<file path="src/rtl/gesture_command_shaper.sv">
// Shapes tracker hand offsets into slew-limited roll/pitch/hover DAC codes,
// with an arm gate and a sample-timeout failsafe.
module gesture_command_shaper #(
  parameter int TICK_CYCLES   = 65536,
  parameter int SLEW_STEP     = 4,
  parameter int DEADBAND      = 6,
  parameter int TIMEOUT_TICKS = 8,
  parameter int HOVER_SAFE    = 96
) (
  input  logic       clock,
  input  logic       reset_n,
  input  logic       arm,
  input  logic       sample_valid,
  input  logic [8:0] hand_x,
  input  logic [8:0] hand_y,
  input  logic [8:0] hand_z,
  output logic [7:0] roll,
  output logic [7:0] pitch,
  output logic [7:0] hover,
  output logic [1:0] state,
  output logic       failsafe
);

  localparam int TICK_W = (TICK_CYCLES > 1) ? $clog2(TICK_CYCLES) : 1;
  localparam logic [TICK_W-1:0] TICK_LAST   = TICK_W'(TICK_CYCLES - 1);
  localparam logic [8:0]        STEP_9      = 9'(SLEW_STEP);
  localparam logic [7:0]        STEP_8      = 8'(SLEW_STEP);
  localparam logic [9:0]        DEADBAND_10 = 10'(DEADBAND);
  localparam logic [3:0]        TIMEOUT_4   = 4'(TIMEOUT_TICKS);
  // Axis index 0=roll, 1=pitch, 2=hover.
  localparam logic [2:0][7:0]   NEUTRAL     = '{8'd0, 8'd128, 8'd128};
  localparam logic [2:0][7:0]   SAFE        = '{8'(HOVER_SAFE), 8'd128, 8'd128};

  typedef enum logic [1:0] {
    ST_DISARMED = 2'd0,
    ST_ACTIVE   = 2'd1,
    ST_FAILSAFE = 2'd2
  } state_t;

  state_t             state_reg, state_next;
  logic [TICK_W-1:0]  tick_cnt_reg;
  logic               tick;
  logic [3:0]         timeout_reg, timeout_next, timeout_inc;
  logic [2:0][7:0]    target_reg, target_next;
  logic [2:0][7:0]    out_reg, out_next;
  logic [2:0][7:0]    mapped, slewed, eff_target;
  logic [2:0][8:0]    hand_off;
  logic               failsafe_reg;

  assign hand_off    = {hand_z, hand_y, hand_x};
  assign tick        = (tick_cnt_reg == TICK_LAST);
  assign eff_target  = (state_reg == ST_FAILSAFE) ? SAFE : target_reg;
  assign timeout_inc = (timeout_reg == 4'hF) ? 4'hF : timeout_reg + 4'd1;

  genvar gi;
  generate
    for (gi = 0; gi < 3; gi++) begin : g_axis
      logic [9:0] off_ext, off_mag;
      logic [8:0] sum, diff, diff_mag;

      // Magnitude at 10 bits so -256 does not wrap back to a small value.
      assign off_ext    = {hand_off[gi][8], hand_off[gi]};
      assign off_mag    = off_ext[9] ? (10'd0 - off_ext) : off_ext;
      assign sum        = 9'd128 + {hand_off[gi][8], hand_off[gi][8:1]};
      assign mapped[gi] = (off_mag < DEADBAND_10) ? 8'd128 : sum[7:0];

      assign diff       = {1'b0, eff_target[gi]} - {1'b0, out_reg[gi]};
      assign diff_mag   = diff[8] ? (9'd0 - diff) : diff;
      assign slewed[gi] = (diff_mag <= STEP_9) ? eff_target[gi] :
                          diff[8] ? (out_reg[gi] - STEP_8) : (out_reg[gi] + STEP_8);
    end
  endgenerate

  always_comb begin
    state_next   = state_reg;
    target_next  = target_reg;
    out_next     = out_reg;
    timeout_next = timeout_reg;
    if (!arm) begin
      state_next   = ST_DISARMED;
      target_next  = NEUTRAL;
      out_next     = NEUTRAL;
      timeout_next = 4'd0;
    end else begin
      case (state_reg)
        ST_DISARMED: begin
          state_next   = ST_ACTIVE;
          target_next  = NEUTRAL;
          out_next     = NEUTRAL;
          timeout_next = 4'd0;
        end
        ST_ACTIVE, ST_FAILSAFE: begin
          if (tick) out_next = slewed;
          // A coincident sample wins over the timeout advance.
          if (sample_valid) begin
            target_next  = mapped;
            timeout_next = 4'd0;
            state_next   = ST_ACTIVE;
          end else if (tick) begin
            timeout_next = timeout_inc;
            if (state_reg == ST_ACTIVE && timeout_inc >= TIMEOUT_4)
              state_next = ST_FAILSAFE;
          end
        end
        default: state_next = ST_DISARMED;
      endcase
    end
  end

  always_ff @(posedge clock) begin
    if (!reset_n) begin
      state_reg    <= ST_DISARMED;
      tick_cnt_reg <= '0;
      timeout_reg  <= 4'd0;
      target_reg   <= NEUTRAL;
      out_reg      <= NEUTRAL;
      failsafe_reg <= 1'b0;
    end else begin
      state_reg    <= state_next;
      tick_cnt_reg <= tick ? '0 : tick_cnt_reg + 1'b1;
      timeout_reg  <= timeout_next;
      target_reg   <= target_next;
      out_reg      <= out_next;
      failsafe_reg <= (state_next == ST_FAILSAFE);
    end
  end

  assign roll     = out_reg[0];
  assign pitch    = out_reg[1];
  assign hover    = out_reg[2];
  assign state    = state_reg;
  assign failsafe = failsafe_reg;

endmodule

</file>
<file path="config.mk">
export PLATFORM = ihp-sg13g2
export DESIGN_NAME = gesture_command_shaper
export DESIGN_NICKNAME = d
export VERILOG_FILES = /design/src/rtl/gesture_command_shaper.sv
export SDC_FILE = /design/constraint.sdc
export NUM_CORES = 1
export LEC_CHECK = 0
export BUFFER_PORTS_ARGS = -buffer_cell sg13g2_buf_2
export CORE_UTILIZATION = 62
export DETAILED_ROUTE_END_ITERATION = 7
export GPL_ROUTABILITY_DRIVEN = 0
export PLACE_DENSITY = 0.83
export SLEW_MARGIN = 20
export SYNTH_ARGS = -nofsm -noshare
export SYNTH_HDL_FRONTEND = slang
export SYNTH_SLANG_ARGS = --single-unit
</file>
<file path="constraint.sdc">
create_clock -name clock -period 2.6 [get_ports clock]
set_clock_uncertainty 0.2 [all_clocks]
set_input_delay 0.13 -clock clock [delete_from_list [all_inputs] [get_ports clock]]
set_output_delay 0.13 -clock clock [all_outputs]
set_load 0.05 [all_outputs]
</file>
<file path="ihp-sg13g2_excerpts/config.mk">
# Excerpt of ihp-sg13g2/config.mk
# A value set with ?= is a default, which the design's own settings replace.
export DONT_USE_CELLS += \
sg13g2_lgcp_1 \
sg13g2_sighold \
sg13g2_slgcp_1 \
sg13g2_dfrbp_2
export IO_PLACER_V ?= Metal2
export IO_PLACER_H ?= Metal3
export MIN_ROUTING_LAYER    ?= Metal2
export MAX_ROUTING_LAYER    ?= Metal5
</file>
<file path="ihp-sg13g2_excerpts/tech.lef">
# Excerpt of ihp-sg13g2/lef/sg13g2_tech.lef
LAYER Metal2
  TYPE ROUTING ;
  DIRECTION VERTICAL ;
  PITCH 0.48 ;
  WIDTH 0.20 ;
END Metal2
LAYER Metal3
  TYPE ROUTING ;
  DIRECTION HORIZONTAL ;
  PITCH 0.42 ;
  WIDTH 0.20 ;
END Metal3
LAYER Metal4
  TYPE ROUTING ;
  DIRECTION VERTICAL ;
  PITCH 0.48 ;
  WIDTH 0.20 ;
END Metal4
LAYER Metal5
  TYPE ROUTING ;
  DIRECTION HORIZONTAL ;
  PITCH 0.42 ;
  WIDTH 0.20 ;
END Metal5
# Excerpt of ihp-sg13g2/lef/sg13g2_stdcell.lef
SITE CoreSite
  CLASS CORE ;
  SIZE 0.48 BY 3.78 ;
END CoreSite
</file>
<file path="ihp-sg13g2_excerpts/setRC.tcl">
# Excerpt of ihp-sg13g2/setRC.tcl
# Resistance in kohm and capacitance in pF, per um of wire. Final timing uses extracted values instead.
set_layer_rc -layer Metal2 -resistance 2.53519E-03 -capacitance 1.69121E-04
set_layer_rc -layer Metal3 -resistance 1.54329E-03 -capacitance 1.82832E-04
set_layer_rc -layer Metal4 -resistance 6.31424E-04 -capacitance 1.66454E-04
set_layer_rc -layer Metal5 -resistance 6.84051E-04 -capacitance 8.57431E-05
set_wire_rc -signal -resistance 2.07259E-03 -capacitance 1.73072E-04
set_wire_rc -clock -resistance 2.48603E-03 -capacitance 1.44812E-04
</file>
<file path="ihp-sg13g2_excerpts/cells.lib">
/* Parts of the Liberty data used for synthesis and timing (excerpt, values as in the source). It
   holds, for a selection of cell families, the type with the most total area after synthesis (run
   1). Some cells of the worst setup path after layout (run 1) are included. Delay tables are given
   for some arcs of that path, cut to the rows and columns near its slews and loads. Where several
   tables fit an arc's edges, the slowest sets its delay; tables that set no delay on this path are
   left out. Everything else is left out. */
/* ihp-sg13g2/lib/sg13g2_stdcell_typ_1p20V_25C.lib */
library (sg13g2_stdcell_typ_1p20V_25C) {
  delay_model : table_lookup;
  capacitive_load_unit (1,pf);
  leakage_power_unit : "1pW";
  time_unit : "1ns";
  voltage_unit : "1V";
  input_threshold_pct_fall : 50;
  input_threshold_pct_rise : 50;
  nom_temperature : 25;
  nom_voltage : 1.2;
  output_threshold_pct_fall : 50;
  output_threshold_pct_rise : 50;
  slew_lower_threshold_pct_fall : 20;
  slew_lower_threshold_pct_rise : 20;
  slew_upper_threshold_pct_fall : 80;
  slew_upper_threshold_pct_rise : 80;
  operating_conditions (sg13g2_stdcell_typ_1p20V_25C) {
    process : 1;
    temperature : 25;
    voltage : 1.2;
  }
  lu_table_template (TIMING_DELAY_7x7ds1) {
    variable_1 : input_net_transition;
    variable_2 : total_output_net_capacitance;
  }
  cell (sg13g2_a22oi_1) {
    area : 10.8486;
    pin (Y) {
      direction : "output";
      function : "!((A1*A2)+(B1*B2))";
      max_capacitance : 0.3;
      timing () {
        related_pin : "B2";
        timing_sense : negative_unate;
        timing_type : combinational;
        when : "(A1 * !A2)";
        cell_rise (TIMING_DELAY_7x7ds1) {
          index_1 ("0.0186, 0.0966, 0.174");
          index_2 ("0.001, 0.0234");
          values ( \
            "0.0488768, 0.181292", \
            "0.0767183, 0.216653", \
            "0.0944001, 0.250369" \
          );
        }
      }
    }
    pin (A1) {
      direction : "input";
      capacitance : 0.00310361;
      rise_capacitance : 0.00308057;
      fall_capacitance : 0.00312665;
    }
    pin (A2) {
      direction : "input";
      capacitance : 0.00309569;
      rise_capacitance : 0.00314706;
      fall_capacitance : 0.00304433;
    }
    pin (B1) {
      direction : "input";
      capacitance : 0.00303787;
      rise_capacitance : 0.00317505;
      fall_capacitance : 0.0029007;
    }
    pin (B2) {
      direction : "input";
      capacitance : 0.00301539;
      rise_capacitance : 0.00307879;
      fall_capacitance : 0.002952;
    }
  }
  cell (sg13g2_and2_1) {
    area : 9.072;
    pin (X) {
      direction : "output";
      function : "(A*B)";
      max_capacitance : 0.3;
      timing () {
        related_pin : "A";
        timing_sense : positive_unate;
        timing_type : combinational;
        cell_fall (TIMING_DELAY_7x7ds1) {
          index_1 ("0.0186, 0.0966, 0.174");
          index_2 ("0.001, 0.0234, 0.039");
          values ( \
            "0.0563805, 0.112298, 0.147222", \
            "0.0899375, 0.147249, 0.182314", \
            "0.110853, 0.169767, 0.205039" \
          );
        }
      }
    }
    pin (A) {
      direction : "input";
      capacitance : 0.00254256;
      rise_capacitance : 0.00254437;
      fall_capacitance : 0.00254074;
    }
    pin (B) {
      direction : "input";
      capacitance : 0.00253612;
      rise_capacitance : 0.0025895;
      fall_capacitance : 0.00248274;
    }
  }
  cell (sg13g2_buf_2) {
    area : 9.072;
    pin (X) {
      direction : "output";
      function : "A";
      max_capacitance : 0.6;
      timing () {
        related_pin : "A";
        timing_sense : positive_unate;
        timing_type : combinational;
        cell_fall (TIMING_DELAY_7x7ds1) {
          index_1 ("0.0966, 0.174");
          index_2 ("0.001, 0.0468, 0.078");
          values ( \
            "0.0973287, 0.160149, 0.195372", \
            "0.121182, 0.185907, 0.221283" \
          );
        }
      }
    }
    pin (A) {
      direction : "input";
      capacitance : 0.00261926;
      rise_capacitance : 0.002663;
      fall_capacitance : 0.00257552;
    }
  }
  cell (sg13g2_dfrbpq_1) {
    area : 48.9888;
    cell_leakage_power : 510.516;
    pin (Q) {
      direction : "output";
      function : "IQ";
      max_capacitance : 0.3;
      timing () {
        related_pin : "CLK";
        timing_sense : non_unate;
        timing_type : rising_edge;
        cell_rise (TIMING_DELAY_7x7ds1) {
          index_1 ("0.0186, 0.0966");
          index_2 ("0.001, 0.0234");
          values ( \
            "0.156312, 0.221556", \
            "0.193883, 0.259702" \
          );
        }
      }
    }
    pin (CLK) {
      direction : "input";
      capacitance : 0.00276968;
      rise_capacitance : 0.00296935;
      fall_capacitance : 0.00253673;
    }
    pin (D) {
      direction : "input";
      capacitance : 0.00141962;
      rise_capacitance : 0.00140953;
      fall_capacitance : 0.00142972;
    }
    pin (RESET_B) {
      direction : "input";
      capacitance : 0.00508666;
      rise_capacitance : 0.00509659;
      fall_capacitance : 0.00507838;
    }
    ff (IQ,IQN) {
      clear : "RESET_B'";
      clocked_on : "CLK";
      next_state : "D";
    }
  }
  cell (sg13g2_nand2_2) {
    area : 10.8864;
    pin (Y) {
      direction : "output";
      function : "!(A*B)";
      max_capacitance : 0.6;
      timing () {
        related_pin : "B";
        timing_sense : negative_unate;
        timing_type : combinational;
        cell_fall (TIMING_DELAY_7x7ds1) {
          index_1 ("0.174, 0.3294, 0.6408");
          index_2 ("0.001, 0.0468, 0.078");
          values ( \
            "0.0707263, 0.201703, 0.271956", \
            "0.0874377, 0.253501, 0.332187", \
            "0.109149, 0.33448, 0.431088" \
          );
        }
      }
    }
    pin (A) {
      direction : "input";
      capacitance : 0.00559162;
      rise_capacitance : 0.00568422;
      fall_capacitance : 0.00549903;
    }
    pin (B) {
      direction : "input";
      capacitance : 0.00571313;
      rise_capacitance : 0.00595231;
      fall_capacitance : 0.00547395;
    }
  }
  cell (sg13g2_nor2_1) {
    area : 7.2576;
    cell_leakage_power : 82.9235;
    pin (Y) {
      direction : "output";
      function : "!(A+B)";
      max_capacitance : 0.3;
    }
    pin (A) {
      direction : "input";
      capacitance : 0.00304068;
      rise_capacitance : 0.00301218;
      fall_capacitance : 0.00306918;
    }
    pin (B) {
      direction : "input";
      capacitance : 0.00291906;
      rise_capacitance : 0.00299277;
      fall_capacitance : 0.00284534;
    }
  }
  cell (sg13g2_o21ai_1) {
    area : 9.072;
    cell_leakage_power : 126.64;
    pin (Y) {
      direction : "output";
      function : "!((A1+A2)*B1)";
      max_capacitance : 0.3;
      timing () {
        related_pin : "A1";
        timing_sense : negative_unate;
        timing_type : combinational;
        cell_rise (TIMING_DELAY_7x7ds1) {
          index_1 ("0.0966, 0.174");
          index_2 ("0.001, 0.0234");
          values ( \
            "0.0953483, 0.256032", \
            "0.113884, 0.283765" \
          );
        }
      }
    }
    pin (A1) {
      direction : "input";
      capacitance : 0.00337155;
      rise_capacitance : 0.00346418;
      fall_capacitance : 0.00327892;
    }
    pin (A2) {
      direction : "input";
      capacitance : 0.0033406;
      rise_capacitance : 0.00352754;
      fall_capacitance : 0.00315366;
    }
    pin (B1) {
      direction : "input";
      capacitance : 0.00320963;
      rise_capacitance : 0.00329962;
      fall_capacitance : 0.00311964;
    }
  }
  cell (sg13g2_or4_1) {
    area : 14.5152;
    pin (X) {
      direction : "output";
      function : "(A+B+C+D)";
      max_capacitance : 0.3;
      timing () {
        related_pin : "C";
        timing_sense : positive_unate;
        timing_type : combinational;
        cell_fall (TIMING_DELAY_7x7ds1) {
          index_1 ("0.0186, 0.0966");
          index_2 ("0.001, 0.0234, 0.039");
          values ( \
            "0.166238, 0.252877, 0.294672", \
            "0.191865, 0.279143, 0.320768" \
          );
        }
      }
    }
    pin (A) {
      direction : "input";
      capacitance : 0.00258785;
      rise_capacitance : 0.00260102;
      fall_capacitance : 0.00257468;
    }
    pin (B) {
      direction : "input";
      capacitance : 0.00249715;
      rise_capacitance : 0.00253225;
      fall_capacitance : 0.00246206;
    }
    pin (C) {
      direction : "input";
      capacitance : 0.00246439;
      rise_capacitance : 0.00251537;
      fall_capacitance : 0.00241342;
    }
    pin (D) {
      direction : "input";
      capacitance : 0.00238229;
      rise_capacitance : 0.00248657;
      fall_capacitance : 0.00227801;
    }
  }
}
</file>
After elaboration in Yosys (flattened, before gate mapping)
Index checks and enable logic that the tools add are counted.
{ "totals": {"input_bits": 31, "register_bits": 71} }
{ "classes": {"addsub": 20, "n_reduce_logical": 9, "muxes": 29, "n_eq_ne": 8, "order_cmp": 7, "n_bitwise": 1} }
{ "op_table": {"columns": ["cell", "n"], "rows": [
  ["$pmux W24 S2", 2],
  ["$mux W24", 3],
  ["$mux W8", 9],
  ["$lt A10 B3 Y1 const B", 3],
  ["$mux W10", 3],
  ["$sub A1 B9 Y10 const A", 3],
  ["$le A9 B3 Y1 const B", 3],
  ["$mux W9", 3],
  ["$sub A1 B9 Y9 const A", 3],
  ["$sub A8 B8 Y9", 3],
  ["$add A8 B3 Y8 const B", 3],
  ["$add A8 B8 Y8 const A", 3],
  ["$sub A8 B3 Y8 const B", 3],
  ["$add A16 B1 Y16 const B", 1],
  ["$eq A16 B16 Y1 const B", 1],
  ["$mux W4", 3],
  ["$mux W2", 4],
  ["$pmux W4 S2", 1],
  ["$reduce_and A2 Y1", 4],
  ["$add A4 B1 Y4 const B", 1],
  ["$eq A2 B2 Y1 const B", 2],
  ["$eq A4 B4 Y1 const B", 1],
  ["$ge A4 B4 Y1 const B", 1],
  ["$ne A2 B2 Y1 const B", 2],
  ["8 further kinds", 9]
]} }

Longest topological paths before layout
Gate-level depths: netlist (run 1).
{ "logic_depth": {"ltp_word": 10, "mapped_depth": 16, "depth_no_buf": 11} }

Worst setup path before layout (run 1)
Ideal clock, no wire load.
{ "synth_path": {"path_kind": "register to register", "startpoint": "reg state_reg[0], in the netlist state[0]", "endpoint": "reg out_reg, in the netlist hover[2]", "period_less_slack_ns": 2.408, "slack_ns": 0.192, "t_required_ns": 2.272, "t_arrival_ns": 2.080, "path_stages_with_launch": 17, "setup_ns": 0.128, "cell_sequence": "dfrbpq_1 > nand2b_1 > buf_8 > buf_4 > nand2_1 > a22oi_1 > a21o_1 > nand3_1 > buf_2 > buf_4 > nor4_1 > nor4_1 > nor4_1 > mux2_1 > buf_4 > mux2_1 > o21ai_1"} }
{ "synth_via": {"elab_chain_len": 9, "elab_cells_between_ends": 16, "cone_classes": "2 x add/sub; 1 x order compare; 3 x eq/ne; 6 x mux; 4 x reduce/logical"} }
{ "synth_rtl": {"columns": ["item", "line", "rtl"], "rows": [
  ["start: declaration", "40", "state_t state_reg, state_next;"],
  ["start signal: assignment", "119", "state_reg <= state_next;"],
  ["$eq A2 B2 Y1", "52, 85", null],
  ["$mux W24", "52", "assign eff_target = (state_reg == ST_FAILSAFE) ? SAFE : target_reg;"],
  ["$sub A8 B8 Y9", "67", "assign diff = {1'b0, eff_target[gi]} - {1'b0, out_reg[gi]};"],
  ["$sub A1 B9 Y9", "68", "assign diff_mag = diff[8] ? (9'd0 - diff) : diff;"],
  ["$mux W9", "68", null],
  ["$le A9 B3 Y1", "69", "assign slewed[gi] = (diff_mag <= STEP_9) ? eff_target[gi] :"],
  ["$mux W8", "69", null],
  ["$mux W24", "93", "if (tick) out_next = slewed;"],
  ["$pmux W24 S2", "85", "case (state_reg)"],
  ["end signal: assignment", "123", "out_reg <= out_next;"],
  ["end: declaration", "45", "logic [2:0][7:0] out_reg, out_next;"]
]} }
Several ways; a longest one is shown, not always the timed one. The select of a mux whose other input is x is not followed.
A chain may end at the register's enable or synchronous reset.

Final worst setup path (run 1)
{ "layout_path": {"startpoint": "reg state_reg[0], in the netlist state[0]", "endpoint": "reg out_reg, in the netlist roll[5]"} }
Same word-level chain as after synthesis.

Cells and area after synthesis (run 1), for the excerpt's cell types
{ "synth_cells_by_type": {"columns": ["lib_cell", "n", "total_area_um2"], "rows": [
  ["dfrbpq_1", 70, 3429.2],
  ["nor2_1", 98, 711.2],
  ["o21ai_1", 74, 671.3],
  ["a22oi_1", 38, 412.2],
  ["and2_1", 21, 190.5],
  ["or4_1", 13, 188.7],
  ["buf_2", 14, 127.0],
  ["nand2_2", 2, 21.8],
  ["types not in the excerpt (30)", 590, 6063.7],
  ["all cells", 920, 11815.8]
]} }

Worst setup path after layout (run 1), arc by arc
Extracted parasitics: loads include the wires, and delays are computed at the effective capacitance, not at the whole load.
{ "layout_path_start": {"path_kind": "register to register", "launch_clk_at_ns": 0.3326} }
{ "layout_arcs": {"columns": ["lib_cell", "arc", "edge_in_out", "wire_delay_in_ns", "input_transition_ns", "output_load_pF", "cell_delay_ns"], "rows": [
  ["dfrbpq_1", "CLK to Q", "rise to rise", 0.0000, 0.0323, 0.0168, 0.2091],
  ["buf_1", "A to X", "rise to rise", 0.0000, 0.0763, 0.0334, 0.1676],
  ["nand3b_1", "A_N to Y", "rise to rise", 0.0012, 0.1417, 0.0050, 0.1125],
  ["o21ai_1", "B1 to Y", "rise to fall", 0.0000, 0.0564, 0.0172, 0.1154],
  ["o21ai_1", "A1 to Y", "fall to rise", 0.0002, 0.1172, 0.0098, 0.1646],
  ["nand4_1", "A to Y", "rise to fall", 0.0001, 0.1332, 0.0082, 0.1543],
  ["buf_2", "A to X", "fall to fall", 0.0001, 0.1348, 0.0189, 0.1338],
  ["a22oi_1", "A2 to Y", "fall to rise", 0.0003, 0.0438, 0.0148, 0.1524],
  ["o21ai_1", "A1 to Y", "rise to fall", 0.0003, 0.1597, 0.0204, 0.1852],
  ["and2_1", "A to X", "fall to fall", 0.0002, 0.1465, 0.0038, 0.1106],
  ["a22oi_1", "B2 to Y", "fall to rise", 0.0000, 0.0266, 0.0198, 0.1636],
  ["nand2_2", "B to Y", "rise to fall", 0.0002, 0.1967, 0.0296, 0.1577],
  ["buf_1", "A to X", "fall to fall", 0.0004, 0.1343, 0.0145, 0.1297],
  ["or4_1", "C to X", "fall to fall", 0.0001, 0.0556, 0.0035, 0.1881],
  ["nand3_1", "A to Y", "fall to rise", 0.0000, 0.0431, 0.0017, 0.0353]
]} }
{ "layout_capture": {"t_arrival_ns": 2.5159, "t_required_ns": 2.6164, "slack_ns": 0.1005} }

==> results of run 1 <==
-- worst min-delay path: stages (launching register included) --
cell and delay, ns:
dfrbpq_1 0.18, inv_1 0.03, a221oi_1 0.06
-- layer usage --
metal	GRT usage	share of wire
Metal2	0.308	0.51
Metal3	0.168	0.41
Metal4	0.00629	0.081
Metal5	0	0.0024
-- layout make-up --
class | count | area, sq um
inverters | 36 | 198
repair buffers | 189 | 1820
flip-flops and latches | 70 | 3430
tie cells | 70 | 508
clock buffers | 17 | 392
multi-input cells | 725 | 7300
fillers | 907 | 5040
clock inverters | 10 | 54.4
-- repair_timing --
item	in CTS	in global routing
setup buffers	0	15
resized for setup	0	12
hold buffers	34	0
setup endpoints to repair	0	24
endpoints found under the hold margin	42	0
-- power groups by stage --
stage / sequential [uW] / combinational, uW / clock, uW
after detailed placement: 1480 / 127 / 0
after floorplan: 1480 / 90.2 / 0
after global routing: 1460 / 180 / 866
after global placement: 1480 / 125 / 0
final: 1460 / 164 / 806
after CTS: 1460 / 156 / 816
-- per-stage QoR --
step / TNS, ns / hold slack, ns / cells / utilization
after floorplan: 0 / 0.0443 / 989 / -
after global placement: 0 / 0.101 / 1041 / 0.668
after detailed placement: 0 / 0.102 / 1041 / 0.668
after CTS: 0 / 0.111 / 1102 / 0.721
after global routing: -0.489 / 0.131 / 1117 / 0.731
final: 0 / 0.106 / 1117 / 0.731
-- cell usage after synthesis (all sizes together) (23+ instances only) --
cell type	instances	area, sq um
a21oi	71	660
nor3	23	216
nand2b	26	236
nand4	30	327
o21ai	74	671
nand3	51	463
inv	36	198
nor2	102	755
a22oi	38	412
dfrbpq	70	3430
buf	88	947
nor2b	27	249
nand2	93	682
xnor2	32	464
mux2	23	417
-- logic make-up (layout without fill, tap and decap cells) --
family	Yosys count	after routing	synth area share
AND/OR/NAND/NOR	442	442	0.338
AO/OA/AOI/OAI	219	219	0.189
buffers and inverters	124	252	0.0969
flip-flops	70	70	0.290
XOR/XNOR	41	41	0.0504
multiplexers	23	23	0.0353
other	1	70	0.000614
-- cell usage in the layout, fill, tap and decap left out, drive strengths merged, types with 26 or more instances in the layout --
master | synthesis | final
a22oi | 38 | 38
nor2 | 102 | 102
nand3 | 51 | 51
nor2b | 27 | 27
dlygate4sd3 | 0 | 34
dfrbpq | 70 | 70
inv | 36 | 46
o21ai | 74 | 74
tiehi | 1 | 70
xnor2 | 32 | 32
nand4 | 30 | 30
nand2b | 26 | 26
buf | 88 | 172
nand2 | 93 | 93
a21oi | 71 | 71
-- how the worst max path moves through the flow --
stage | start | end | slack [ns] | cells past startpoint
final | state[0] | roll[5] | 0.10 | 14
after global routing | tick_cnt_reg[1] | state[0] | -0.07 | 14
after CTS | state[0] | pitch[7] | 0.05 | 12
after detailed placement | state[0] | pitch[5] | 0.06 | 13
after global placement | state[0] | roll[5] | 0.12 | 13
after floorplan | state[0] | hover[2] | 0.19 | 16
==> flow_metrics.env, run 1 <==
export IMPL_drc=0
export IMPL_cts_root_to_sink_buffers=2
export IMPL_num_tap_cells=0
export IMPL_drt_iter0_markers=552
export IMPL_setup_viol=0
export IMPL_htree_levels=4
export IMPL_clk_latency_ns=0.34
export IMPL_antenna_found_initial=0
export IMPL_avgSynthCellArea_sq_um=12.8
export IMPL_rsz0062_at_grt="true"
export IMPL_drtPass1Iterations=5
export IMPL_crit_type="reg2reg"
export IMPL_grt_pass1_wl_um=42000
export IMPL_fin_area_sq_mm=0.0137
export IMPL_worstSetupEndpointType="flip-flop"
export IMPL_total_power_uw=2430
export IMPL_nNetsFinal=1140
export IMPL_max_cap_violations=0
export IMPL_die_area_sq_mm=0.0299
export IMPL_cp_num_buf_inv=3
export IMPL_crit_path_cell_trace="buf_1, nand3b_1, o21ai_1, o21ai_1, nand4_1, buf_2, a22oi_1, o21ai_1, and2_1, a22oi_1, nand2_2, buf_1, or4_1, nand3_1"
export IMPL_violations="fanout limit"
export IMPL_dpl_hpwl_um=19500
export IMPL_grt_max_degree=17
export IMPL_path_max_fanout=6
export IMPL_worstSetupStartpointType="flip-flop"
export IMPL_min_delay_path_depth=2
export IMPL_leakage_uw=0.388
export IMPL_cts_sinks=70
export IMPL_arrival_ns=2.52
export IMPL_num_rows=36
export IMPL_io_pin_count=58
export IMPL_io_buffers=57
export IMPL_required_ns=2.62
export IMPL_outcome="finished, violations left"
export IMPL_area_growth_pct=16.0
export IMPL_wl_metal3_um=10700
export IMPL_wl_um=26400
export IMPL_cpMostUsedCell="o21ai_1"
export IMPL_tritoncts="built"
export IMPL_start_util=0.630
export IMPL_synth_cell_type_count=38
export IMPL_drive_gt1_frac=0.0976
export IMPL_n_antenna_cell=0
export IMPL_max_freq_mhz=400
export IMPL_post_route_period_util=0.961
export IMPL_num_vias=7185
export IMPL_r2r_cells=14
export IMPL_final_antenna_net_count=0
export IMPL_cts_made_buffers=17
export IMPL_slew_headroom=0.813
export IMPL_pwr_share_seq=0.601
export IMPL_cpPeakStageDelay_ns=0.21
export IMPL_p_sw_uw=427
export IMPL_clkPwrFrac=0.331
export IMPL_netlist_area_sq_mm=0.0118
export IMPL_reg2reg_setup_slack_ns=0.10
export IMPL_regToRegEndpoint="roll[5]"
export IMPL_grt_overflow=0
export IMPL_p_int_uw=2010
export IMPL_yosysWarnings=1
export IMPL_largest_reg_flops=24
export IMPL_worstMarginPinSlew_ns=0.468
export IMPL_coreArea_sq_mm=0.0187
export IMPL_maxSlewViolCount=0
export IMPL_rr_startpoint="state[0]"
export IMPL_die_h_um=173
export IMPL_wirelength_metal2_um=13400
export IMPL_crit_family="compound AO/OA/AOI/OAI gates"
export IMPL_synth_cells=920
export IMPL_viasPerCell=6.43
export IMPL_grt_pass1_vias=6724
export IMPL_crit_slowest_cell="dfrbpq_1"
export IMPL_holdPathEnd="timeout_reg[2]"
export IMPL_routedWlPerCell_um=23.6
export IMPL_dr_wl_metal4_um=2140
export IMPL_p_sw_frac=0.175
export IMPL_hold_violations=0
export IMPL_cts_root_buf="buf_4"
export IMPL_synthFlopType="dfrbpq_1"
export IMPL_final_setup_worst_slack_ns=0.101
export IMPL_place_ws_ns=0.0621
export IMPL_seq_area_frac_synth=0.290
export IMPL_path_clk_slew_ns=0.03
export IMPL_min_delay_start="timeout_reg[2]"
export IMPL_peakVddDrop_mv=6.46
export IMPL_grtUsageTotal=0.116
export IMPL_p_per_area_mw_per_mm2=178
export IMPL_hp_class="reg2reg"
export IMPL_period_minus_slack_ns=2.50
export IMPL_synth_seq_cells=70
export IMPL_drv_fanout=1
export IMPL_die_x_um=173
export IMPL_combPwrFrac=0.068
export IMPL_place_area_sq_mm=0.0125
(Power assumes the default switching activity.)
==> run 2: changes to the inputs <==
--- a/config.mk
+++ b/config.mk
@@ -6,10 +6,12 @@
 export NUM_CORES = 1
 export LEC_CHECK = 0
 export BUFFER_PORTS_ARGS = -buffer_cell sg13g2_buf_2
-export CORE_UTILIZATION = 62
+export CELL_PAD_IN_SITES_DETAIL_PLACEMENT = 1
+export CELL_PAD_IN_SITES_GLOBAL_PLACEMENT = 2
+export CORE_UTILIZATION = 39
 export DETAILED_ROUTE_END_ITERATION = 7
 export GPL_ROUTABILITY_DRIVEN = 0
-export PLACE_DENSITY = 0.83
+export PLACE_DENSITY_LB_ADDON = 0.1
 export SLEW_MARGIN = 20
 export SYNTH_ARGS = -nofsm -noshare
 export SYNTH_HDL_FRONTEND = slang
==> constraint.sdc (replaced) <==
create_clock -name clock -period 2.7 [get_ports clock]
set_clock_uncertainty 0.2 [all_clocks]
set_input_delay 0.135 -clock clock [delete_from_list [all_inputs] [get_ports clock]]
set_output_delay 0.135 -clock clock [all_outputs]
set_load 0.05 [all_outputs]
==> flow_metrics.env, run 2 (synthesis gave the netlist of run 1 again) <==
export IMPL_slew_headroom=0.800
export IMPL_grtUsageTotal=0.0938
export IMPL_io_buffers=57
export IMPL_outcome="finished, violations left"
export IMPL_arrival_ns=2.54
export IMPL_rsz0062_at_grt="false"
export IMPL_cpPeakStageDelay_ns=0.26
export IMPL_grt_pass1_wl_um=48400
export IMPL_htree_levels=4
export IMPL_cts_made_buffers=17
export IMPL_min_delay_path_depth=7
export IMPL_holdPathEnd="target_reg[23]"
export IMPL_clk_latency_ns=0.30
export IMPL_fillers=2209
export IMPL_p_per_area_mw_per_mm2=204
export IMPL_leakage_uw=0.923
export IMPL_hp_class="in2reg"
export IMPL_peakVddDrop_mv=5.58
export IMPL_final_cells=1118
export IMPL_regToRegEndpoint="roll[4]"
export IMPL_die_area_sq_mm=0.0437
export IMPL_n_antenna_cell=0
export IMPL_reg2reg_setup_slack_ns=0.14
export IMPL_layout_common_cells="98 x nor2_1, 91 x nand2_1, 87 x buf_1"
export IMPL_viasPerCell=6.33
export IMPL_violations="fanout limit"
export IMPL_drtPass1Iterations=5
export IMPL_cts_root_buf="buf_8"
export IMPL_drt_iter0_markers=433
export IMPL_final_setup_worst_slack_ns=0.144
export IMPL_drc=0
export IMPL_max_cap_violations=0
export IMPL_wl_um=31200
export IMPL_place_area_sq_mm=0.0126
export IMPL_max_freq_mhz=391
export IMPL_worstMarginPinSlew_ns=0.501
export IMPL_cts_root_to_sink_buffers=2
export IMPL_num_rows=45
export IMPL_setup_viol=0
export IMPL_hold_violations=0
export IMPL_nNetsFinal=1141
export IMPL_post_route_period_util=0.947
export IMPL_crit_type="reg2reg"
export IMPL_drv_fanout=1
export IMPL_grt_overflow=0
export IMPL_path_max_fanout=8
export IMPL_antenna_found_initial=0
export IMPL_grt_busiest_layer="Metal2"
export IMPL_crit_path_cell_trace="nand2b_2, buf_8, buf_2, buf_2, buf_1, o21ai_1, a22oi_1, o21ai_1, buf_1, nand2_1, a21oi_1, mux2_1, or4_1, nand4_1"
export IMPL_final_antenna_net_count=0
export IMPL_final_common_cell="nor2_1"
export IMPL_crit_slowest_cell="o21ai_1"
export IMPL_drive_gt1_frac=0.0993
export IMPL_r2r_cells=14
export IMPL_dpl_hpwl_um=24500
export IMPL_required_ns=2.68
export IMPL_routedWlPerCell_um=27.9
export IMPL_min_delay_start="hand_z[0]"
export IMPL_period_minus_slack_ns=2.56
export IMPL_start_util=0.400
export IMPL_num_vias=7081
export IMPL_hold_ws_ns=0.0483
export IMPL_grt_pass1_vias=7096
export IMPL_fin_area_sq_mm=0.0140
export IMPL_final_util=0.475
export IMPL_tritoncts="built"
export IMPL_place_inst=1046
export IMPL_grtUsagemetal2=0.249
export IMPL_largest_reg_flops=24
export IMPL_grt_max_degree=17
export IMPL_use_metal4=0.00120
export IMPL_num_tap_cells=0
export IMPL_io_pin_count=58
export IMPL_worstSetupStartpointType="flip-flop"
export IMPL_crit_family="compound AO/OA/AOI/OAI gates"
export IMPL_use_metal3=0.137
export IMPL_rr_startpoint="state[0]"
export IMPL_area_growth_pct=18.8
export IMPL_cts_sinks=70
export IMPL_die_h_um=209
export IMPL_place_ws_ns=-0.0136
export IMPL_worstSetupEndpointType="flip-flop"
export IMPL_cp_num_buf_inv=5
export IMPL_maxSlewViolCount=0
export IMPL_path_clk_slew_ns=0.03
export IMPL_coreArea_sq_mm=0.0296
export IMPL_die_x_um=209
[run 2: changes by cell type in the layout (fill, tap and decap cells not counted)]
cell / change
nor2_1: +1
a21oi_1: +1
buf_8: -15
mux2_1: -1
nor3_2: -1
buf_16: +16
nor2_2: -1
buf_2: +3
mux2_2: +1
nor3_1: +1
a21oi_2: -1
dlygate4sd3_1: -3
[run 2: worst min-delay path, stage by stage]
cell and delay (ns):
buf_2 0.06, a21oi_1 0.07, nor2_1 0.04, nand2_1 0.05, a21oi_1 0.07, a21oi_1 0.05
nor2_1 0.03
[run 2: routing by layer]
layer   share of wire  wire length [um]
Metal2           0.57             17600
Metal3           0.41             12600
Metal4          0.027               852
Metal5         0.0016                49
[run 2: repair_timing]
item,4_1_cts,5_1_grt
pin swaps,0,6
setup endpoints to repair,3,19
endpoints found under the hold margin,38,0
hold buffers,31,0
setup buffers,0,14
gates resized for setup,1,16
[run 2: area by class of cell]
cell class                 instances  area (sq um)  area share
clock buffer                      17           749      0.0534
tie                               70           508      0.0362
clock inverter                    10          54.4     0.00388
timing repair buffer             190          1820       0.129
sequential                        70          3430       0.244
inverter                          36           198      0.0141
multi-input combinational        725          7290       0.519
[run 2: worst max-delay path by stage]
stage	startpoint	endpoint	slack, ns	depth (start not counted)
floorplan	state[0]	hover[2]	0.29	16
global route	state[0]	roll[1]	0.002	14
finish	state[0]	roll[4]	0.14	14
detailed placement	failsafe	roll[4]	-0.01	14
global placement	failsafe	roll[4]	0.07	14
CTS	failsafe	hover[4]	0.02	15
[run 2: per-stage QoR]
step	setup TNS, ns	power [uW]
final	0	2870
after global routing	0	2960
after CTS	0	2890
after detailed placement	-0.0301	1550
after global placement	0	1550
after floorplan	0	1510
[run 2: where the power goes]
part / switching [uW] / internal, uW / total, uW
clock: 401 / 897 / 1300
combinational: 88.3 / 71.6 / 160
sequential: 7.29 / 1410 / 1410
